This design was run with modified .lib files in place of the original ASAP7 PDK's. Gate delays, capacitances and power were changed (see the excerpt below), so these are not the results of the original ASAP7. The PDK's .lef, .gds and wire RC files are unchanged.

$ cat src/rtl/isa_pkg.sv
// Shared ISA definitions: opcode constants, instruction-word field bounds and fetch-state encoding.
// Fetch, control and later pipeline stages all import this package.
package isa_pkg;

  localparam int OPC_HI = 15;
  localparam int OPC_LO = 7;

  localparam logic [15:0] NOP_WORD = 16'h0000;

  localparam logic [8:0] OP_NOP  = 9'b000_00000;
  localparam logic [8:0] OP_SETC = 9'b000_00001;
  localparam logic [8:0] OP_NOT  = 9'b001_00000;
  localparam logic [8:0] OP_INC  = 9'b001_00001;
  localparam logic [8:0] OP_OUT  = 9'b001_00010;
  localparam logic [8:0] OP_IN   = 9'b001_00011;
  localparam logic [8:0] OP_MOV  = 9'b010_00000;
  localparam logic [8:0] OP_ADD  = 9'b010_00001;
  localparam logic [8:0] OP_SUB  = 9'b010_00010;
  localparam logic [8:0] OP_AND  = 9'b010_00011;
  localparam logic [8:0] OP_PUSH = 9'b011_00000;
  localparam logic [8:0] OP_POP  = 9'b011_00001;
  localparam logic [8:0] OP_LDM  = 9'b011_00010;
  localparam logic [8:0] OP_LDD  = 9'b011_00011;
  localparam logic [8:0] OP_STD  = 9'b011_00100;
  localparam logic [8:0] OP_JZ   = 9'b100_00000;
  localparam logic [8:0] OP_JN   = 9'b100_00001;
  localparam logic [8:0] OP_JC   = 9'b100_00010;
  localparam logic [8:0] OP_JMP  = 9'b100_00011;
  localparam logic [8:0] OP_CALL = 9'b100_00100;
  localparam logic [8:0] OP_RET  = 9'b100_00101;

  typedef enum logic {
    FETCH = 1'b0,
    IMM   = 1'b1
  } fetch_state_t;

  // Only the memory-immediate forms carry a second word; undefined opcodes are one word.
  function automatic logic is_two_word(input logic [8:0] opcode);
    return (opcode == OP_LDM) || (opcode == OP_LDD) || (opcode == OP_STD);
  endfunction

endpackage

$ cat src/rtl/pc_reg.sv
// Program counter: load beats increment, otherwise hold; async reset to RESET_PC.
module pc_reg #(
  parameter int              PC_W     = 32,
  parameter logic [PC_W-1:0] RESET_PC = '0
) (
  input  logic            clk,
  input  logic            rst,
  input  logic            load,
  input  logic [PC_W-1:0] load_val,
  input  logic            inc,
  output logic [PC_W-1:0] pc
);

  localparam logic [PC_W-1:0] PC_ONE = {{(PC_W-1){1'b0}}, 1'b1};

  logic [PC_W-1:0] pc_reg_q;

  always_ff @(posedge clk or posedge rst) begin
    if (rst) begin
      pc_reg_q <= RESET_PC;
    end else if (load) begin
      pc_reg_q <= load_val;
    end else if (inc) begin
      pc_reg_q <= pc_reg_q + PC_ONE;
    end
  end

  assign pc = pc_reg_q;

endmodule

$ cat src/rtl/fetch_stage.sv
// Instruction fetch with one/two-word assembly and the IF/ID pipeline register.
// A two-word instruction inserts one bubble while its immediate is fetched.
module fetch_stage
  import isa_pkg::*;
#(
  parameter int              PC_W     = 32,
  parameter logic [PC_W-1:0] RESET_PC = '0
) (
  input  logic            clk,
  input  logic            rst,
  output logic [PC_W-1:0] imem_addr,
  input  logic [15:0]     imem_data,
  input  logic            stall,
  input  logic            branch_taken,
  input  logic [PC_W-1:0] branch_target,
  output logic [15:0]     if_id_instr,
  output logic [15:0]     if_id_imm,
  output logic [PC_W-1:0] if_id_pc,
  output logic [PC_W-1:0] if_id_pc_next,
  output logic            if_id_valid
);

  localparam logic [PC_W-1:0] PC_ONE = {{(PC_W-1){1'b0}}, 1'b1};

  logic [PC_W-1:0] pc;
  logic [PC_W-1:0] pc_plus_one;
  fetch_state_t    state_reg;
  logic [15:0]     hold_instr_reg;
  logic [PC_W-1:0] hold_pc_reg;
  logic [15:0]     instr_reg;
  logic [15:0]     imm_reg;
  logic [PC_W-1:0] id_pc_reg;
  logic [PC_W-1:0] id_pc_next_reg;
  logic            valid_reg;

  pc_reg #(
    .PC_W     (PC_W),
    .RESET_PC (RESET_PC)
  ) u_pc_reg (
    .clk      (clk),
    .rst      (rst),
    .load     (branch_taken),
    .load_val (branch_target),
    .inc      (!stall && !branch_taken),
    .pc       (pc)
  );

  assign pc_plus_one = pc + PC_ONE;

  always_ff @(posedge clk or posedge rst) begin
    if (rst) begin
      state_reg      <= FETCH;
      hold_instr_reg <= '0;
      hold_pc_reg    <= '0;
      instr_reg      <= NOP_WORD;
      imm_reg        <= '0;
      id_pc_reg      <= '0;
      id_pc_next_reg <= '0;
      valid_reg      <= 1'b0;
    end else if (branch_taken) begin
      // Redirect squashes whatever half-assembled instruction is in flight.
      state_reg      <= FETCH;
      hold_instr_reg <= '0;
      hold_pc_reg    <= '0;
      instr_reg      <= NOP_WORD;
      imm_reg        <= '0;
      valid_reg      <= 1'b0;
    end else if (!stall) begin
      case (state_reg)
        FETCH: begin
          if (is_two_word(imem_data[OPC_HI:OPC_LO])) begin
            hold_instr_reg <= imem_data;
            hold_pc_reg    <= pc;
            instr_reg      <= NOP_WORD;
            imm_reg        <= '0;
            valid_reg      <= 1'b0;
            state_reg      <= IMM;
          end else begin
            instr_reg      <= imem_data;
            imm_reg        <= '0;
            id_pc_reg      <= pc;
            id_pc_next_reg <= pc_plus_one;
            valid_reg      <= 1'b1;
          end
        end
        IMM: begin
          instr_reg      <= hold_instr_reg;
          imm_reg        <= imem_data;
          id_pc_reg      <= hold_pc_reg;
          id_pc_next_reg <= pc_plus_one;
          valid_reg      <= 1'b1;
          state_reg      <= FETCH;
        end
        default: state_reg <= FETCH;
      endcase
    end
  end

  assign imem_addr     = pc;
  assign if_id_instr   = instr_reg;
  assign if_id_imm     = imm_reg;
  assign if_id_pc      = id_pc_reg;
  assign if_id_pc_next = id_pc_next_reg;
  assign if_id_valid   = valid_reg;

endmodule

$ cat config.mk
export PLATFORM = asap7
export DESIGN_NAME = fetch_stage
export DESIGN_NICKNAME = d
export VERILOG_FILES = /design/src/rtl/isa_pkg.sv /design/src/rtl/pc_reg.sv /design/src/rtl/fetch_stage.sv
export SDC_FILE = /design/constraint.sdc
export NUM_CORES = 1
export LEC_CHECK = 0
export BUFFER_PORTS_ARGS = -buffer_cell BUFx2_ASAP7_75t_R
export CAP_MARGIN = 20
export CORE_ASPECT_RATIO = 1.1
export CORE_UTILIZATION = 62
export CORNER = TC
export CTS_CLUSTER_DIAMETER = 40
export DETAILED_ROUTE_END_ITERATION = 10
export PLACE_DENSITY = 0.91
export SLEW_MARGIN = 20
export SYNTH_ARGS = -nofsm -noshare
export SYNTH_HDL_FRONTEND = slang
export SYNTH_SLANG_ARGS = --single-unit
export TC_NLDM_LIB_FILES = /design/modified/asap7sc7p5t_AO_RVT_TT_nldm_211120.lib /design/modified/asap7sc7p5t_INVBUF_RVT_TT_nldm_220122.lib /design/modified/asap7sc7p5t_OA_RVT_TT_nldm_211120.lib /design/modified/asap7sc7p5t_SIMPLE_RVT_TT_nldm_211120.lib /design/modified/asap7sc7p5t_SEQ_RVT_TT_nldm_220123.lib
$ cat constraint.sdc
# times in ps, capacitances in fF
create_clock -name clk -period 1210 [get_ports clk]
set_clock_uncertainty 10 [all_clocks]
set_input_delay 242 -clock clk [delete_from_list [all_inputs] [get_ports clk]]
set_output_delay 242 -clock clk [all_outputs]
set_load 2 [all_outputs]
$ cat asap7_excerpts/config.mk
# From asap7/config.mk (excerpt)
# A value set with ?= is a default, which the design's own settings replace.
export DONT_USE_CELLS          = *x1p*_ASAP7* *xp*_ASAP7*
export DONT_USE_CELLS          += SDF* ICG*
export IO_PLACER_H             ?= M4
export IO_PLACER_V             ?= M5
export MIN_ROUTING_LAYER       ?= M2
export MIN_CLK_ROUTING_LAYER   ?= M4
export MAX_ROUTING_LAYER       ?= M7
$ cat asap7_excerpts/tech.lef
# From asap7/lef/asap7_tech_1x_201209.lef (excerpt)
LAYER M1
  TYPE ROUTING ;
  DIRECTION VERTICAL ;
  PITCH 0.036 ;
  WIDTH 0.018 ;
END M1
LAYER M2
  TYPE ROUTING ;
  DIRECTION HORIZONTAL ;
  WIDTH 0.018 ;
  PITCH 0.045 0.036 ;
END M2
LAYER M3
  TYPE ROUTING ;
  DIRECTION VERTICAL ;
  PITCH 0.036 ;
  WIDTH 0.018 ;
END M3
LAYER M4
  TYPE ROUTING ;
  DIRECTION HORIZONTAL ;
  PITCH 0.048 ;
  WIDTH 0.024 ;
END M4
LAYER M5
  TYPE ROUTING ;
  DIRECTION VERTICAL ;
  PITCH 0.048 ;
  WIDTH 0.024 ;
END M5
LAYER M6
  TYPE ROUTING ;
  DIRECTION HORIZONTAL ;
  PITCH 0.064 ;
  WIDTH 0.032 ;
END M6
LAYER M7
  TYPE ROUTING ;
  DIRECTION VERTICAL ;
  PITCH 0.064 ;
  WIDTH 0.032 ;
  TYPE ROUTING ;
  DIRECTION VERTICAL ;
END M7
# From asap7/lef/asap7sc7p5t_28_R_1x_220121a.lef (excerpt)
SITE asap7sc7p5t
  CLASS CORE ;
  SIZE 0.054 BY 0.270 ;
END asap7sc7p5t
$ cat asap7_excerpts/setRC.tcl
# From asap7/setRC.tcl (excerpt)
# Resistance in kohm and capacitance in fF, per um of wire. Final timing uses extracted values instead.
set_layer_rc -layer M2 -resistance 4.62311E-02 -capacitance 1.84542E-01
set_layer_rc -layer M3 -resistance 3.63251E-02 -capacitance 1.53955E-01
set_layer_rc -layer M4 -resistance 2.03083E-02 -capacitance 1.89434E-01
set_layer_rc -layer M5 -resistance 1.93005E-02 -capacitance 1.71593E-01
set_layer_rc -layer M6 -resistance 1.18619E-02 -capacitance 1.76146E-01
set_layer_rc -layer M7 -resistance 1.25311E-02 -capacitance 1.47030E-01
set_wire_rc -signal -resistance 3.23151E-02 -capacitance 1.73323E-01
set_wire_rc -clock -resistance 5.13971E-02 -capacitance 1.44549E-01
$ cat asap7_excerpts/modified/cells.lib
/* Modified .lib (not the original ASAP7 values) */
/* An excerpt, not the whole library; the values are the modified ones that the flow read. It holds,
   for a selection of cell families, the type with the most instances after synthesis of the first
   run. Some cells of the worst setup path after layout of the first run are included. Delay tables
   are given for some arcs of that path, cut to the rows and columns near its slews and loads. Where
   several tables fit an arc's edges, the slowest sets its delay; tables that set no delay on this
   path are left out. Further tables are examples, with their first few index points only. All files
   have the units and conditions of the first. Everything else is left out. */
/* /design/modified/asap7sc7p5t_AO_RVT_TT_nldm_211120.lib (modified) */
library (asap7sc7p5t_AO_RVT_TT_nldm_211120) {
  delay_model : table_lookup;
  capacitive_load_unit (1,ff);
  leakage_power_unit : "1pW";
  time_unit : "1ps";
  voltage_unit : "1V";
  input_threshold_pct_fall : 50;
  input_threshold_pct_rise : 50;
  nom_voltage : 0.7;
  output_threshold_pct_fall : 50;
  output_threshold_pct_rise : 50;
  slew_lower_threshold_pct_fall : 10;
  slew_lower_threshold_pct_rise : 10;
  slew_upper_threshold_pct_fall : 90;
  slew_upper_threshold_pct_rise : 90;
  lu_table_template (delay_template_7x7_x1) {
    variable_1 : input_net_transition;
    variable_2 : total_output_net_capacitance;
  }
  power_lut_template (power_template_7x7_x1) {
    variable_1 : input_transition_time;
    variable_2 : total_output_net_capacitance;
  }
  cell (AO21x1_ASAP7_75t_R) {
    area : 0.08748;
    leakage_power () {
      value : 209.906;
    }
    pin (Y) {
      direction : output;
      function : "(A1 * A2) + (B)";
      timing () {
        related_pin : "A1";
        timing_sense : positive_unate;
        timing_type : combinational;
        cell_rise (delay_template_7x7_x1) {
          index_1 ("5, 10, 20");
          index_2 ("0.72, 1.44, 2.88");
          values ( \
            "14.4725, 17.3131, 22.4747", \
            "15.4342, 18.2734, 23.4303", \
            "17.2006, 20.0428, 25.2102" \
          );
        }
      }
      internal_power () {
        related_pin : "B";
        when : "(!A1 * !A2)";
        rise_power (power_template_7x7_x1) {
          index_1 ("5, 10");
          index_2 ("0.72, 1.44");
          values ( \
            "0.172833, 0.179765", \
            "0.16572, 0.17226" \
          );
        }
      }
    }
    pin (A1) {
      direction : input;
      capacitance : 0.811796;
      rise_capacitance : 0.811796;
      fall_capacitance : 0.799319;
    }
    pin (A2) {
      direction : input;
      capacitance : 0.832229;
      rise_capacitance : 0.832229;
      fall_capacitance : 0.831631;
    }
    pin (B) {
      direction : input;
      capacitance : 0.833276;
      rise_capacitance : 0.824185;
      fall_capacitance : 0.833276;
    }
  }
}
/* /design/modified/asap7sc7p5t_INVBUF_RVT_TT_nldm_220122.lib (modified) */
library (asap7sc7p5t_INVBUF_RVT_TT_nldm_211120) {
  lu_table_template (delay_template_7x7_x1) {
    variable_1 : input_net_transition;
    variable_2 : total_output_net_capacitance;
  }
  cell (BUFx2_ASAP7_75t_R) {
    area : 0.0729;
    leakage_power () {
      value : 208.732;
    }
    pin (Y) {
      direction : output;
      function : "A";
      timing () {
        related_pin : "A";
        timing_sense : positive_unate;
        timing_type : combinational;
        cell_rise (delay_template_7x7_x1) {
          index_1 ("5, 10");
          index_2 ("11.52, 23.04, 46.08");
          values ( \
            "36.5932, 58.534, 102.313", \
            "38.2929, 60.2095, 103.994" \
          );
        }
      }
    }
    pin (A) {
      direction : input;
      capacitance : 0.747991;
      rise_capacitance : 0.747991;
      fall_capacitance : 0.747922;
    }
  }
  cell (BUFx3_ASAP7_75t_R) {
    area : 0.08748;
    pin (Y) {
      direction : output;
      function : "A";
      timing () {
        related_pin : "A";
        timing_sense : positive_unate;
        timing_type : combinational;
        cell_rise (delay_template_7x7_x1) {
          index_1 ("20, 40, 80");
          index_2 ("23.04, 46.08, 92.16");
          values ( \
            "48.1232, 77.4439, 135.954", \
            "53.3556, 82.5362, 141.076", \
            "60.3283, 89.576, 148.163" \
          );
        }
      }
    }
    pin (A) {
      direction : input;
      capacitance : 0.881426;
      rise_capacitance : 0.881426;
      fall_capacitance : 0.881392;
    }
  }
  cell (BUFx6f_ASAP7_75t_R) {
    area : 0.1458;
    pin (Y) {
      direction : output;
      function : "A";
      timing () {
        related_pin : "A";
        timing_sense : positive_unate;
        timing_type : combinational;
        cell_fall (delay_template_7x7_x1) {
          index_1 ("80, 160, 320");
          index_2 ("11.52, 23.04");
          values ( \
            "40.4877, 47.1459", \
            "51.933, 58.8927", \
            "67.7462, 75.196" \
          );
        }
      }
    }
    pin (A) {
      direction : input;
      capacitance : 1.68402;
      rise_capacitance : 1.68237;
      fall_capacitance : 1.68402;
    }
  }
  cell (INVx1_ASAP7_75t_R) {
    area : 0.04374;
    leakage_power () {
      value : 96.6901;
    }
    pin (Y) {
      direction : output;
      function : "!A";
      timing () {
        related_pin : "A";
        timing_sense : negative_unate;
        timing_type : combinational;
        cell_rise (delay_template_7x7_x1) {
          index_1 ("5, 10, 20");
          index_2 ("0.72, 1.44, 2.88");
          values ( \
            "5.45665, 7.77459, 12.3046", \
            "6.87249, 9.17656, 13.6772", \
            "9.15863, 12.0622, 16.72" \
          );
        }
      }
    }
    pin (A) {
      direction : input;
      capacitance : 0.824504;
      rise_capacitance : 0.824504;
      fall_capacitance : 0.824131;
    }
  }
}
/* /design/modified/asap7sc7p5t_OA_RVT_TT_nldm_211120.lib (modified) */
library (asap7sc7p5t_OA_RVT_TT_nldm_211120) {
  lu_table_template (delay_template_7x7_x1) {
    variable_1 : input_net_transition;
    variable_2 : total_output_net_capacitance;
  }
  power_lut_template (power_template_7x7_x1) {
    variable_1 : input_transition_time;
    variable_2 : total_output_net_capacitance;
  }
  cell (OAI22x1_ASAP7_75t_R) {
    area : 0.1458;
    leakage_power () {
      value : 242.803;
    }
    pin (Y) {
      direction : output;
      function : "(!A1 * !A2) + (!B1 * !B2)";
      timing () {
        related_pin : "B1";
        timing_sense : negative_unate;
        timing_type : combinational;
        when : "(A1 * !A2 * !B2)";
        cell_fall (delay_template_7x7_x1) {
          index_1 ("160, 320");
          index_2 ("0.72, 1.44");
          values ( \
            "19.7756, 23.2392", \
            "24.9132, 29.5389" \
          );
        }
      }
      internal_power () {
        related_pin : "B2";
        when : "(!A1 * A2 * !B1)";
        rise_power (power_template_7x7_x1) {
          index_1 ("5, 10, 20");
          index_2 ("0.72, 1.44");
          values ( \
            "0.616437, 0.617783", \
            "0.606679, 0.606914", \
            "0.598458, 0.601707" \
          );
        }
      }
    }
    pin (A1) {
      direction : input;
      capacitance : 1.47697;
      rise_capacitance : 1.45482;
      fall_capacitance : 1.47697;
    }
    pin (A2) {
      direction : input;
      capacitance : 1.66732;
      rise_capacitance : 1.66732;
      fall_capacitance : 1.66468;
    }
    pin (B1) {
      direction : input;
      capacitance : 1.35067;
      rise_capacitance : 1.34836;
      fall_capacitance : 1.35067;
    }
    pin (B2) {
      direction : input;
      capacitance : 1.54807;
      rise_capacitance : 1.54807;
      fall_capacitance : 1.52669;
    }
  }
}
/* /design/modified/asap7sc7p5t_SIMPLE_RVT_TT_nldm_211120.lib (modified) */
library (asap7sc7p5t_SIMPLE_RVT_TT_nldm_211120) {
  lu_table_template (delay_template_7x7_x1) {
    variable_1 : input_net_transition;
    variable_2 : total_output_net_capacitance;
  }
  cell (AND2x2_ASAP7_75t_R) {
    area : 0.08748;
    leakage_power () {
      value : 272.611;
    }
    pin (Y) {
      direction : output;
      function : "(A * B)";
      timing () {
        related_pin : "A";
        timing_sense : positive_unate;
        timing_type : combinational;
        cell_rise (delay_template_7x7_x1) {
          index_1 ("5, 10");
          index_2 ("1.44, 2.88");
          values ( \
            "19.4254, 23.0074", \
            "20.6363, 24.2075" \
          );
        }
      }
    }
    pin (A) {
      direction : input;
      capacitance : 0.705656;
      rise_capacitance : 0.705656;
      fall_capacitance : 0.68635;
    }
    pin (B) {
      direction : input;
      capacitance : 0.76843;
      rise_capacitance : 0.767996;
      fall_capacitance : 0.76843;
    }
  }
  cell (NAND2x1_ASAP7_75t_R) {
    area : 0.08748;
    leakage_power () {
      value : 191.595;
    }
    pin (Y) {
      direction : output;
      function : "(!A) + (!B)";
      timing () {
        related_pin : "B";
        timing_sense : negative_unate;
        timing_type : combinational;
        cell_rise (delay_template_7x7_x1) {
          index_1 ("80, 160");
          index_2 ("0.72, 1.44");
          values ( \
            "21.7374, 27.6269", \
            "30.1466, 38.0623" \
          );
        }
      }
    }
    pin (A) {
      direction : input;
      capacitance : 1.34665;
      rise_capacitance : 1.34665;
      fall_capacitance : 1.2974;
    }
    pin (B) {
      direction : input;
      capacitance : 1.34685;
      rise_capacitance : 1.34483;
      fall_capacitance : 1.34685;
    }
  }
  cell (NOR2x1_ASAP7_75t_R) {
    area : 0.08748;
    leakage_power () {
      value : 103.399;
    }
    pin (Y) {
      direction : output;
      function : "(!A * !B)";
      timing () {
        related_pin : "A";
        timing_sense : negative_unate;
        timing_type : combinational;
        cell_fall (delay_template_7x7_x1) {
          index_1 ("80, 160, 320");
          index_2 ("5.76, 11.52");
          values ( \
            "34.5664, 48.4756", \
            "46.9923, 65.3876", \
            "63.8297, 88.5795" \
          );
        }
      }
    }
    pin (A) {
      direction : input;
      capacitance : 1.19162;
      rise_capacitance : 1.14685;
      fall_capacitance : 1.19162;
    }
    pin (B) {
      direction : input;
      capacitance : 1.21044;
      rise_capacitance : 1.21044;
      fall_capacitance : 1.2075;
    }
  }
  cell (OR3x1_ASAP7_75t_R) {
    area : 0.08748;
    leakage_power () {
      value : 204.488;
    }
    pin (Y) {
      direction : output;
      function : "(A) + (B) + (C)";
      timing () {
        related_pin : "A";
        timing_sense : positive_unate;
        timing_type : combinational;
        cell_rise (delay_template_7x7_x1) {
          index_1 ("5, 10");
          index_2 ("0.72, 1.44");
          values ( \
            "11.8412, 14.5648", \
            "13.3326, 16.0511" \
          );
        }
      }
    }
    pin (A) {
      direction : input;
      capacitance : 0.668405;
      rise_capacitance : 0.668405;
      fall_capacitance : 0.666036;
    }
    pin (B) {
      direction : input;
      capacitance : 0.62496;
      rise_capacitance : 0.61217;
      fall_capacitance : 0.62496;
    }
    pin (C) {
      direction : input;
      capacitance : 0.625283;
      rise_capacitance : 0.611299;
      fall_capacitance : 0.625283;
    }
  }
  cell (TIEHIx1_ASAP7_75t_R) {
    area : 0.04374;
    leakage_power () {
      value : 1.22757;
    }
    pin (H) {
      direction : output;
      function : "1";
    }
  }
  cell (XNOR2x2_ASAP7_75t_R) {
    area : 0.16038;
    leakage_power () {
      value : 378.459;
    }
    pin (Y) {
      direction : output;
      function : "(A * B) + (!A * !B)";
      timing () {
        related_pin : "A";
        timing_sense : positive_unate;
        timing_type : combinational;
        when : "B";
        cell_rise (delay_template_7x7_x1) {
          index_1 ("5, 10");
          index_2 ("1.44, 2.88, 5.76");
          values ( \
            "13.8533, 16.1913, 20.2063", \
            "14.5838, 16.9214, 20.9372" \
          );
        }
      }
    }
    pin (A) {
      direction : input;
      capacitance : 1.4298;
      rise_capacitance : 1.42354;
      fall_capacitance : 1.4298;
    }
    pin (B) {
      direction : input;
      capacitance : 1.38231;
      rise_capacitance : 1.38231;
      fall_capacitance : 1.22858;
    }
  }
}
/* /design/modified/asap7sc7p5t_SEQ_RVT_TT_nldm_220123.lib (modified) */
library (asap7sc7p5t_SEQ_RVT_TT_nldm_220123) {
  lu_table_template (delay_template_7x7) {
    variable_1 : input_net_transition;
    variable_2 : total_output_net_capacitance;
  }
  power_lut_template (passive_power_template_7x1) {
    variable_1 : input_transition_time;
  }
  cell (DFFASRHQNx1_ASAP7_75t_R) {
    area : 0.37908;
    leakage_power () {
      value : 349.152;
    }
    pin (QN) {
      direction : output;
      function : "IQN";
      timing () {
        related_pin : "CLK";
        timing_sense : non_unate;
        timing_type : rising_edge;
        cell_rise (delay_template_7x7) {
          index_1 ("5, 10");
          index_2 ("0.72, 1.44");
          values ( \
            "28.7202, 31.6247", \
            "29.686, 32.5895" \
          );
        }
      }
    }
    pin (CLK) {
      direction : input;
      capacitance : 0.601769;
      rise_capacitance : 0.601769;
      fall_capacitance : 0.599425;
      internal_power () {
        when : "(!D * !RESETN * !SETN * !QN)";
        rise_power (passive_power_template_7x1) {
          index_1 ("5, 10");
          values ( \
            "0.336438, 0.332776" \
          );
        }
      }
    }
    pin (D) {
      direction : input;
      capacitance : 0.730183;
      rise_capacitance : 0.730183;
      fall_capacitance : 0.726382;
    }
    pin (RESETN) {
      direction : input;
      capacitance : 0.961727;
      rise_capacitance : 0.961727;
      fall_capacitance : 0.958521;
    }
    pin (SETN) {
      direction : input;
      capacitance : 1.40329;
      rise_capacitance : 1.40041;
      fall_capacitance : 1.40329;
    }
    ff (IQN,IQNN) {
      clear : "!SETN";
      clocked_on : "CLK";
      next_state : "!D";
      preset : "!RESETN";
    }
  }
}
Results with the modified .lib:
# [Cells and area after synthesis of the first run, for the excerpt's cell types]
[synth_cells_by_type] cell_type="DFFASRHQNx1" n=178 area_um2=67.476
[synth_cells_by_type] cell_type="INVx1" n=145 area_um2=6.342
[synth_cells_by_type] cell_type="AO21x1" n=84 area_um2=7.348
[synth_cells_by_type] cell_type="BUFx2" n=69 area_um2=5.030
[synth_cells_by_type] cell_type="AND2x2" n=52 area_um2=4.549
[synth_cells_by_type] cell_type="OAI22x1" n=45 area_um2=6.561
[synth_cells_by_type] cell_type="OR3x1" n=35 area_um2=3.062
[synth_cells_by_type] cell_type="NAND2x1" n=27 area_um2=2.362
[synth_cells_by_type] cell_type="XNOR2x2" n=26 area_um2=4.170
[synth_cells_by_type] cell_type="NOR2x1" n=13 area_um2=1.137
[synth_cells_by_type] cell_type="BUFx3" n=6 area_um2=0.525
[synth_cells_by_type] cell_type="BUFx6f" n=3 area_um2=0.437
[synth_cells_by_type] cell_type="TIEHIx1" n=1 area_um2=0.044
[synth_cells_by_type] cell_type="types not in the excerpt (22)" n=232 area_um2=25.865
[synth_cells_by_type] cell_type="total" n=916 area_um2=134.909

# [Worst setup path after layout of the first run, arc by arc]
# Extracted parasitics: loads include the wires, and delays are computed at the effective capacitance, not at the whole load.
[layout_path_start] path_type="input port to flip-flop" port_arrival_ps=242.0
[layout_path_arcs] cell_type="BUFx2" pins="A -> Y" edge_in_out="rise -> rise" input_wire_delay_ps=0.1 input_slew_ps=0.2 fanout=36 output_load_fF=39.61 arc_delay_ps=81.2 t_out_ps=323.3
[layout_path_arcs] cell_type="NOR2x1" pins="A -> Y" edge_in_out="rise -> fall" input_wire_delay_ps=12.6 input_slew_ps=189.2 fanout=9 output_load_fF=10.66 arc_delay_ps=65.8 t_out_ps=401.7
[layout_path_arcs] cell_type="BUFx6f" pins="A -> Y" edge_in_out="fall -> fall" input_wire_delay_ps=1.1 input_slew_ps=82.7 fanout=17 output_load_fF=16.64 arc_delay_ps=41.0 t_out_ps=443.8
[layout_path_arcs] cell_type="BUFx3" pins="A -> Y" edge_in_out="fall -> fall" input_wire_delay_ps=0.3 input_slew_ps=28.6 fanout=43 output_load_fF=39.62 arc_delay_ps=57.7 t_out_ps=501.9
[layout_path_arcs] cell_type="NAND2x1" pins="B -> Y" edge_in_out="fall -> rise" input_wire_delay_ps=3.2 input_slew_ps=102.5 fanout=1 output_load_fF=1.32 arc_delay_ps=29.4 t_out_ps=534.6
[layout_path_arcs] cell_type="BUFx3" pins="A -> Y" edge_in_out="rise -> rise" input_wire_delay_ps=0.2 input_slew_ps=31.9 fanout=35 output_load_fF=55.05 arc_delay_ps=86.1 t_out_ps=620.8
[layout_path_arcs] cell_type="OAI22x1" pins="B1 -> Y" edge_in_out="rise -> fall" input_wire_delay_ps=12.5 input_slew_ps=176.1 fanout=1 output_load_fF=1.04 arc_delay_ps=21.9 t_out_ps=655.2
[layout_path_end] arrival_time_ps=655.4 required_time_ps=1278.9 setup_slack_ps=623.5

Results with the modified .lib:
==> impl_metrics.py, run 1 <==
metrics = {
    "synthesis": {
        "yosysUniqueCellTypes": 35,
        "synth_top_area_cell": "DFFASRHQNx1",
        "ys_ff_latch": 178,
        "synth_common_cells": "178 x DFFASRHQNx1, 145 x INVx1, 84 x AO21x1, 69 x BUFx2, 52 x AND2x2",
        "syn_area_per_cell_um2": 0.147,
        "synth.most_common_cell": "DFFASRHQNx1",
        "ys_top_cells_by_area": "DFFASRHQNx1 50%, AO21x1 5.4%, OAI22x1 4.9%, INVx1 4.7%, BUFx2 3.7%",
        "async_flop_share_pct": 100,
        "syn_inst": 916,
        "syn-cell-area_um2": 135,
        "synth_flop_cell": "DFFASRHQNx1",
        "yosys_warnings": 1,
        "yosysTopAreaCellShare_pct": 50.0,
        "yosysSeqAreaShare_pct": 50.0,
    },
    "route": {
        "maxUsedRoutingLayer": "M5",
        "via_per_inst": 7.41,
        "m4_length_um": 491,
        "m2Wirelength_um": 897,
        "detail_route.wl_per_cell_um": 2.24,
        "drt_iter0_drc": 327,
        "final_antenna_net_count": 0,
        "wl_m3_um": 1550,
        "drc_errors": 0,
        "wl_um": 3040,
        "detail_route.first_pass.iterations": 4,
        "dr_total_vias": 10000,
    },
    "cells_and_area": {
        "drive_gt1_share_pct": 28.6,
        "syn2layout_area_growth_pct": 18.6,
        "fin_nets": 1282,
        "antenna_cells": 0,
    },
    "clock_network": {
        "clock_path_buffers": 2,
        "htreeDepth": 4,
        "cts_tree": "built",
        "cts.sinks": 178,
        "post_cts.repair.setup_buffers": 0,
        "cts-buffers-inserted": 17,
        "clk_latency_ps": 95,
        "ctsHoldBuffers": 0,
        "root_buffer": "BUFx4",
        "cts_resized": 0,
        "path_clk_slew_ps": 19,
    },
    "floorplan": {
        "rows": 57,
        "start_util_pct": 62.7,
        "ioPinCount": 181,
        "core_um2": 215,
        "die_h_um": 17.5,
        "die_w_um": 16.1,
        "dieArea_um2": 281,
    },
    "setup_path": {
        "critPathTopFamily": "buffers and inverters",
        "critPathKind": "input port to flip-flop",
        "crit_slowest_cell": "BUFx3",
        "worst_setup_path_start_kind": "input port",
        "cp_max_fo": 43,
        "crit_path_end_kind": "flip-flop",
        "crit_chain": "BUFx2, NOR2x1, BUFx6f, BUFx3, NAND2x1, BUFx3, OAI22x1",
        "cp.required_ps": 1279,
        "path_buf_inv": 4,
        "slowest_delay_ps": 86,
        "cp.arrival_ps": 655,
        "path_common_cell": "BUFx3",
    },
    "placed_design": {
        "gp_congestion": 0.577,
        "port_buffers": 180,
        "post-dp-hpwl_um": 2130,
    },
    "sta": {
        "rsz0062_at_grt": "false",
        "max_freq_mhz": 1710,
        "maxSlewViolCount": 0,
        "fin_crit_ps": 586,
        "fin_setup_tns_ps": 0,
        "fin_crit_sh_pct": 48.5,
        "slew_headroom_pct": 28.6,
        "worst_pin_slew_ps": 229,
        "finalHoldViolCount": 0,
        "setup_viol": 0,
    },
    "worst_hold_path": {
        "hold_path.class": "flip-flop to flip-flop",
    },
    "power_and_ir_drop": {
        "power_frac_seq_pct": 43.5,
        "p_int_mw": 0.298,
        "p_per_area_nw_per_um2": 2820,
        "swShare_pct": 33.9,
        "peakVddDrop_uv": 1190,
        "leakagePower_nw": 156,
        "clkPwrFrac_pct": 31.9,
        "p_switching_mw": 0.153,
        "combPwrFrac_pct": 24.6,
        "total_power_mw": 0.452,
    },
    "grt": {
        "grt_max_degree": 121,
        "grt_pass1_wl_um": 4740,
        "track_usage_pct": 13.1,
        "grt_overflow": 0,
        "grt_pass1_vias": 9197,
    },
    "status": {
        "status": "complete, no violations",
    },
    "run": {
        "max_cap_violations": 0,
    },
}
==> power groups by stage <==
stage,Combinational [mW],Sequential (mW),Clock [mW]
finish,0.111,0.197,0.144
global route,0.115,0.197,0.149
CTS,0.110,0.197,0.144
detailed placement,0.110,0.201,0
global placement,0.108,0.201,0
floorplan,0.0902,0.194,0
==> layout make-up <==
| type | instances | area [um2] |
|---|---|---|
| flip-flops and latches | 178 | 67.5 |
| fillers | 921 | 55.2 |
| multi-input cells | 514 | 55.1 |
| repair buffers | 196 | 15.5 |
| tie cells | 178 | 7.79 |
| inverters | 145 | 6.40 |
| clock buffers | 24 | 4.08 |
| well taps | 114 | 3.32 |
| clock inverters | 5 | 0.379 |
==> cells in the final DEF, fill, tap and decap left out, types with 13 or more instances in the layout <==
cell / instances
AO22x1: 14
NAND2x1: 27
OAI22x1: 45
AND3x1: 45
OAI21x1: 27
OA21x2: 13
DFFASRHQNx1: 178
BUFx10: 16
OR3x1: 35
AO21x1: 82
TIEHIx1: 178
BUFx2: 185
AOI21x1: 39
AO32x1: 25
OR4x1: 14
INVx1: 143
AND2x2: 52
XNOR2x2: 26
NOR2x1: 13
==> layer usage <==
metal	vias to the layer above	GRT usage, %
M3	933	26.6
M4	118	5.40
M2	5444	29.1
M7	-	0
M6	0	0
M1	3532	-
M5	0	3.34
==> logic make-up after synthesis <==
logic type	Yosys count	synth area share, %
compound gates	271	23.0
buf+inv	223	9.14
simple gates	213	14.2
flops	178	50.0
xor+xnor	30	3.59
other cells	1	0.0324
==> worst register-to-register path: stages, from the launching register on <==
cell,delay [ps]
DFFASRHQNx1,89
INVx1,33
OR5x1,48
AO21x2,26
BUFx3,70
NAND2x1,71
BUFx3,69
AO22x2,51
==> per-stage QoR <==
| step | hold WS, ps | instance area, um2 | util, % | std cells | setup WS (ps) |
|---|---|---|---|---|---|
| 2_1_floorplan | 22.5 | 143 | - | 1093 | 443 |
| 3_3_place_gp | 23.4 | 154 | 71.6 | 1319 | 504 |
| 3_5_place_dp | 23.7 | 154 | 71.7 | 1320 | 498 |
| 4_1_cts | 23.2 | 159 | 73.7 | 1349 | 584 |
| 5_1_grt | 23.5 | 160 | 74.4 | 1354 | 614 |
| 6_report | 23.1 | 160 | 74.4 | 1354 | 624 |
==> final timing paths <==
| check | slack [ps] | startpoint | endpoint | depth (start not counted) |
|---|---|---|---|---|
| worst max-delay path | 624 | branch_taken | hold_pc_reg[28]$_DFFE_PP0P_ | 7 |
| worst min-delay path | 23 | hold_instr_reg[11]$_DFFE_PP0P_ | hold_instr_reg[11]$_DFFE_PP0P_ | 1 |
| worst max register to register | 731 | state_reg$_DFFE_PP0P_ | if_id_pc_next[19]$_DFFE_PP0P_ | 7 |
| worst min register to register | 23 | hold_instr_reg[11]$_DFFE_PP0P_ | hold_instr_reg[11]$_DFFE_PP0P_ | 1 |
| max in group asynchronous | 853 | rst | if_id_pc[0]$_DFFE_PP0P_ | 4 |
| min in group asynchronous | 171 | rst | if_id_instr[2]$_DFFE_PP0P_ | 2 |
(Power assumes the default switching activity.)
==> inputs of run 2 (changes only) <==
--- a/config.mk
+++ b/config.mk
@@ -8,11 +8,11 @@
 export BUFFER_PORTS_ARGS = -buffer_cell BUFx2_ASAP7_75t_R
 export CAP_MARGIN = 20
 export CORE_ASPECT_RATIO = 1.1
-export CORE_UTILIZATION = 62
+export CORE_UTILIZATION = 57
 export CORNER = TC
 export CTS_CLUSTER_DIAMETER = 40
 export DETAILED_ROUTE_END_ITERATION = 10
-export PLACE_DENSITY = 0.91
+export PLACE_DENSITY = 0.85
 export SLEW_MARGIN = 20
 export SYNTH_ARGS = -nofsm -noshare
 export SYNTH_HDL_FRONTEND = slang
==> constraint.sdc (replaced) <==
# times in ps, capacitances in fF
create_clock -name clk -period 560 [get_ports clk]
set_clock_uncertainty 10 [all_clocks]
set_input_delay 112 -clock clk [delete_from_list [all_inputs] [get_ports clk]]
set_output_delay 112 -clock clk [all_outputs]
set_load 2 [all_outputs]
Results with the modified .lib:
==> impl_metrics.py, run 2 (synthesized netlist as in run 1, its figures left out) <==
metrics = {
    "status": {
        "status": "complete, no violations",
    },
    "sta": {
        "maxSlewViolCount": 0,
        "max_freq_mhz": 2780,
        "hold_ws_ps": 23.6,
        "slew_headroom_pct": 46.0,
        "fin_crit_ps": 359,
        "finalHoldViolCount": 0,
        "fin_setup_tns_ps": 0,
        "fin_crit_sh_pct": 64.2,
        "setup_viol": 0,
        "worst_pin_slew_ps": 173,
        "rsz0062_at_grt": "false",
    },
    "floorplan": {
        "ioPinCount": 181,
        "die_w_um": 16.7,
        "core_um2": 233,
        "dieArea_um2": 302,
        "die_h_um": 18.1,
        "rows": 59,
        "start_util_pct": 57.9,
    },
    "route": {
        "drc_errors": 0,
        "drt_iter0_drc": 242,
        "wl_um": 3070,
        "dr_total_vias": 10100,
        "detail_route.wl_per_cell_um": 2.25,
        "detail_route.first_pass.iterations": 4,
        "via_per_inst": 7.39,
        "final_antenna_net_count": 0,
    },
    "clock_network": {
        "cts-buffers-inserted": 17,
        "cts_resized": 0,
        "root_buffer": "BUFx4",
        "ctsHoldBuffers": 0,
        "cts.sinks": 178,
        "post_cts.repair.setup_buffers": 0,
        "clock_path_buffers": 2,
        "cts_tree": "built",
        "clk_latency_ps": 95,
        "path_clk_slew_ps": 20,
        "htreeDepth": 4,
    },
    "grt": {
        "grt_pass1_wl_um": 4730,
        "grt_max_degree": 98,
        "track_usage_pct": 12.2,
        "grt_overflow": 0,
        "grt_pass1_vias": 9090,
    },
    "power_and_ir_drop": {
        "p_int_mw": 0.672,
        "power_frac_seq_pct": 41.6,
        "clkPwrFrac_pct": 34.9,
        "leakagePower_nw": 162,
        "swShare_pct": 34.2,
        "p_per_area_nw_per_um2": 6310,
        "combPwrFrac_pct": 23.5,
        "peakVddDrop_uv": 2460,
        "p_switching_mw": 0.349,
    },
    "worst_hold_path": {
        "min_path_cells": 1,
        "hold_end": "hold_pc_reg[6]$_DFFE_PP0P_",
        "hold_path.class": "flip-flop to flip-flop",
        "hp-start": "u_pc_reg.pc[6]$_DFFE_PP0P_",
    },
    "run": {
        "max_cap_violations": 0,
    },
    "setup_path": {
        "r2r_end": "if_id_pc_next[15]$_DFFE_PP0P_",
        "rrSetupSlack_ps": 203,
        "crit_path_end_kind": "flip-flop",
        "cp.required_ps": 623,
        "critPathKind": "input port to flip-flop",
        "cp_max_fo": 53,
        "cp.arrival_ps": 422,
        "r2r_cells": 6,
        "r2r_start": "state_reg$_DFFE_PP0P_",
        "worst_setup_path_start_kind": "input port",
    },
    "cells_and_area": {
        "drive_gt1_share_pct": 29.1,
        "seqCellArea_um2": 67.5,
        "layout_commonest_cell": "BUFx2",
        "final_cell_mix": "181 x BUFx2, 178 x DFFASRHQNx1, 178 x TIEHIx1",
        "multi_input_area_um2": 55.1,
        "fin_nets": 1287,
        "num-fill-cells": 1171,
        "syn2layout_area_growth_pct": 19.8,
        "antenna_cells": 0,
    },
    "placed_design": {
        "port_buffers": 180,
        "post-dp-hpwl_um": 2160,
        "gp_congestion": 0.557,
    },
}
run 2: changes by cell type in the layout (fill, tap and decap cells not counted):
| cell | change |
|---|---|
| INVx4 | -1 |
| BUFx10 | +4 |
| INVx5 | +6 |
| INVx3 | -2 |
| BUFx6f | -1 |
| BUFx3 | +5 |
| BUFx2 | -4 |
| BUFx16f | +1 |
run 2: cell type report:
class,instances,area share (%)
clock buffers,24,2.85
tie cells,178,4.82
well taps,118,2.13
flip-flops and latches,178,41.7
repair buffers,201,9.97
inverters,145,3.97
multi-input cells,514,34.1
clock inverters,8,0.460
run 2: per-stage QoR:
stage	utilization, %	power, mW	std cells	worst slack, ps	instance area, um2
2_1_floorplan	-	0.613	1093	185	143
3_3_place_gp	66.5	0.669	1330	121	155
6_report	69.4	1.02	1366	201	162
5_1_grt	69.4	1.04	1366	202	162
4_1_cts	68.8	1.02	1362	207	160
3_5_place_dp	66.5	0.671	1330	119	155
run 2: per-layer routing:
layer | vias to the layer above | wire length (um) | share of wire (%) | global-route usage (%)
M7 | - | 0 | 0 | 0
M6 | 0 | 0 | 0 | 0
M5 | 0 | 93 | 3.0 | 3.05
M4 | 115 | 433 | 14 | 3.85
M3 | 880 | 1600 | 52 | 26.0
M2 | 5561 | 947 | 31 | 26.6
M1 | 3545 | - | - | -
run 2: worst max path at each step:
stage,from,end,slack [ps],cells after the start
3_5_place_dp,imem_data[11],if_id_pc_next[15]$_DFFE_PP0P_,119,7
2_1_floorplan,rst,hold_instr_reg[0]$_DFFE_PP0P_,185,1
5_1_grt,state_reg$_DFFE_PP0P_,if_id_pc_next[19]$_DFFE_PP0P_,202,6
6_report,imem_data[11],if_id_pc_next[15]$_DFFE_PP0P_,201,7
3_3_place_gp,imem_data[11],if_id_pc_next[15]$_DFFE_PP0P_,121,7
4_1_cts,imem_data[11],if_id_pc_next[15]$_DFFE_PP0P_,207,7
run 2: critical path, cell delays in order:
cell     delay [ps]
BUFx2            19
OR2x2            23
OR5x1            52
AO21x2           60
NAND2x1          35
BUFx6f           64
AO22x1           40
run 2: power by group through the flow:
stage | sequential [mW] | clock [mW] | combinational (mW)
finish | 0.424 | 0.357 | 0.240
global route | 0.426 | 0.367 | 0.250
CTS | 0.424 | 0.357 | 0.239
detailed placement | 0.433 | 0 | 0.238
global placement | 0.433 | 0 | 0.236
floorplan | 0.418 | 0 | 0.195
==> inputs of run 3 (changes only) <==
--- a/config.mk
+++ b/config.mk
@@ -5,14 +5,15 @@
 export SDC_FILE = /design/constraint.sdc
 export NUM_CORES = 1
 export LEC_CHECK = 0
+export ABC_AREA = 1
 export BUFFER_PORTS_ARGS = -buffer_cell BUFx2_ASAP7_75t_R
 export CAP_MARGIN = 20
 export CORE_ASPECT_RATIO = 1.1
-export CORE_UTILIZATION = 57
+export CORE_UTILIZATION = 52
 export CORNER = TC
 export CTS_CLUSTER_DIAMETER = 40
 export DETAILED_ROUTE_END_ITERATION = 10
-export PLACE_DENSITY = 0.85
+export PLACE_DENSITY = 0.81
 export SLEW_MARGIN = 20
 export SYNTH_ARGS = -nofsm -noshare
 export SYNTH_HDL_FRONTEND = slang
==> constraint.sdc (replaced) <==
# times in ps, capacitances in fF
create_clock -name clk -period 320 [get_ports clk]
set_clock_uncertainty 10 [all_clocks]
set_input_delay 64 -clock clk [delete_from_list [all_inputs] [get_ports clk]]
set_output_delay 64 -clock clk [all_outputs]
set_load 2 [all_outputs]
Results with the modified .lib:
==> impl_metrics.py, run 3 <==
metrics = {
    "setup_path": {
        "critPathTopFamily": "buffers and inverters",
        "critPathKind": "flip-flop to output pin",
        "crit_slowest_cell": "DFFASRHQNx1",
        "crit_chain": "INVx1, BUFx2",
        "path_depth": 2,
        "cp.required_ps": 246,
        "cp_max_fo": 5,
        "r2r_cells": 8,
        "cp.arrival_ps": 199,
        "worst_setup_path_start_kind": "flip-flop",
        "slowest_delay_ps": 50,
        "crit_path_end_kind": "output pin",
        "path_buf_inv": 2,
    },
    "power_and_ir_drop": {
        "leakagePower_nw": 173,
        "p_switching_mw": 0.718,
        "combPwrFrac_pct": 29.3,
        "total_power_mw": 1.93,
        "peakVddDrop_uv": 5530,
        "p_int_mw": 1.21,
        "swShare_pct": 37.2,
        "clkPwrFrac_pct": 31.4,
        "p_per_area_nw_per_um2": 10700,
        "power_frac_seq_pct": 39.3,
    },
    "sta": {
        "finalHoldViolCount": 0,
        "fin_crit_sh_pct": 85.3,
        "slew_headroom_pct": 51.1,
        "maxSlewViolCount": 0,
        "worst_pin_slew_ps": 157,
        "fin_crit_ps": 273,
        "rsz0062_at_grt": "false",
        "setup_viol": 0,
        "fin_setup_tns_ps": 0,
        "max_freq_mhz": 3670,
    },
    "floorplan": {
        "rows": 65,
        "die_w_um": 18.1,
        "die_h_um": 19.7,
        "dieArea_um2": 356,
        "start_util_pct": 52.5,
        "ioPinCount": 181,
        "core_um2": 281,
    },
    "grt": {
        "grt_pass1_wl_um": 5100,
        "grt_max_degree": 46,
        "grt_overflow": 0,
        "grt_pass1_vias": 10100,
        "track_usage_pct": 11.1,
    },
    "placed_design": {
        "port_buffers": 180,
        "gp_congestion": 0.572,
        "post-dp-hpwl_um": 2340,
    },
    "synthesis": {
        "ys_top_cells_by_area": "DFFASRHQNx1 46%, NOR2x1 14%, INVx1 6.2%, OA21x2 6.0%, OAI22x1 5.3%",
        "yosysTopAreaCellShare_pct": 45.6,
        "async_flop_share_pct": 100,
        "synth.most_common_cell": "NOR2x1",
        "ys_ff_latch": 178,
        "syn_inst": 1085,
        "synth_common_cells": "243 x NOR2x1, 208 x INVx1, 178 x DFFASRHQNx1, 87 x OA21x2, 68 x AO21x1",
        "synth_flop_cell": "DFFASRHQNx1",
        "synth_top_area_cell": "DFFASRHQNx1",
        "syn-cell-area_um2": 148,
        "syn_area_per_cell_um2": 0.136,
        "yosysUniqueCellTypes": 26,
        "yosys_warnings": 1,
        "yosysSeqAreaShare_pct": 45.6,
    },
    "worst_hold_path": {
        "min_path_cells": 3,
        "hold_path.class": "input port to flip-flop",
    },
    "clock_network": {
        "cts-buffers-inserted": 17,
        "clock_path_buffers": 2,
        "htreeDepth": 4,
        "root_buffer": "BUFx4",
        "cts_tree": "built",
        "cts.sinks": 178,
        "clk_latency_ps": 97,
        "path_clk_slew_ps": 21,
    },
    "route": {
        "detail_route.first_pass.iterations": 4,
        "detail_route.wl_per_cell_um": 1.99,
        "wl_um": 3240,
        "via_per_inst": 6.63,
        "final_antenna_net_count": 0,
        "dr_total_vias": 10800,
        "drc_errors": 0,
        "drt_iter0_drc": 267,
    },
    "cells_and_area": {
        "antenna_cells": 0,
        "drive_gt1_share_pct": 28.7,
        "syn2layout_area_growth_pct": 21.9,
        "layout_commonest_cell": "NOR2x1",
        "fin_nets": 1533,
        "final_cell_mix": "243 x NOR2x1, 235 x BUFx2, 207 x INVx1",
    },
    "run": {
        "max_cap_violations": 0,
    },
    "status": {
        "status": "complete, no violations",
    },
}
## run 3: cells by family (layout without fill, tap and decap cells)
family,after synthesis,count (layout),share of synthesized area (%)
other,1,178,0.0296
buffers and inverters,278,510,10.4
DFF,178,178,45.6
AOI/OAI and AO/OA,297,297,22.4
and+or+nand+nor,302,302,18.4
xor gates and xnor gates,29,29,3.15
## run 3: path summary, 6_finish.rpt
kind                                                      end  slack, ps                        start
worst min-delay path                if_id_imm[10]$_DFFE_PP0P_          3                imem_data[10]
worst max-delay path                            imem_addr[26]         47  u_pc_reg.pc[26]$_DFFE_PP0P_
worst min register to register    hold_pc_reg[31]$_DFFE_PP0P_         24  u_pc_reg.pc[31]$_DFFE_PP0P_
worst max register to register    u_pc_reg.pc[29]$_DFFE_PP0P_         67   u_pc_reg.pc[1]$_DFFE_PP0P_
max in group asynchronous       if_id_pc_next[12]$_DFFE_PP0P_        179                          rst
min in group asynchronous          if_id_instr[2]$_DFFE_PP0P_         15                          rst
## run 3: worst reg2reg max path, delay by kind of cell (launching register included)
kind,cells,stage delay [ps]
flip-flops,1,51
XOR/XNOR,1,25
AO/OA/AOI/OAI,1,11
AND/OR/NAND/NOR,6,141
## run 3: layout make-up
| class | instances | area [um2] |
|---|---|---|
| clock buffer | 21 | 3.89 |
| clock inverter | 11 | 1.52 |
| fill | 1459 | 101 |
| inverter | 212 | 9.39 |
| multi-input combinational | 628 | 64.9 |
| sequential | 178 | 67.5 |
| tap | 130 | 3.79 |
| tie | 178 | 7.79 |
| timing repair buffer | 266 | 21.4 |
## run 3: timing repair
action,in CTS,in global routing
hold endpoints to repair,94,4
setup buffers,0,0
hold buffers,50,3
resized for setup,0,0
## run 3: power groups by stage
stage               Combinational, mW  Sequential [mW]  Clock, mW
finish                          0.566            0.760      0.605
detailed placement              0.555            0.776          0
floorplan                       0.452            0.761          0
global route                    0.589            0.763      0.626
CTS                             0.567            0.760      0.608
global placement                0.552            0.775          0
## run 3: metrics by stage
step / utilization, % / std cells / setup slack, ps / area, um2 / hold WS (ps)
after floorplan: - / 1262 / 79.9 / 156 / 23.3
after global placement: 60.7 / 1539 / 49.2 / 171 / 24.4
after detailed placement: 60.7 / 1539 / 43.8 / 171 / 24.4
after CTS: 63.9 / 1621 / 43.7 / 180 / 0.569
after global routing: 64.0 / 1624 / 39.1 / 180 / 0.285
final: 64.0 / 1624 / 47.2 / 180 / 3.30
## run 3: layer usage
metal / routed length, um / GRT usage [%] / up-vias
M7: 0 / 0 / -
M6: 0 / 0 / 0
M5: 98 / 2.47 / 0
M4: 403 / 3.74 / 114
M3: 1650 / 23.2 / 804
M2: 1080 / 25.1 / 5859
M1: - / - / 3996
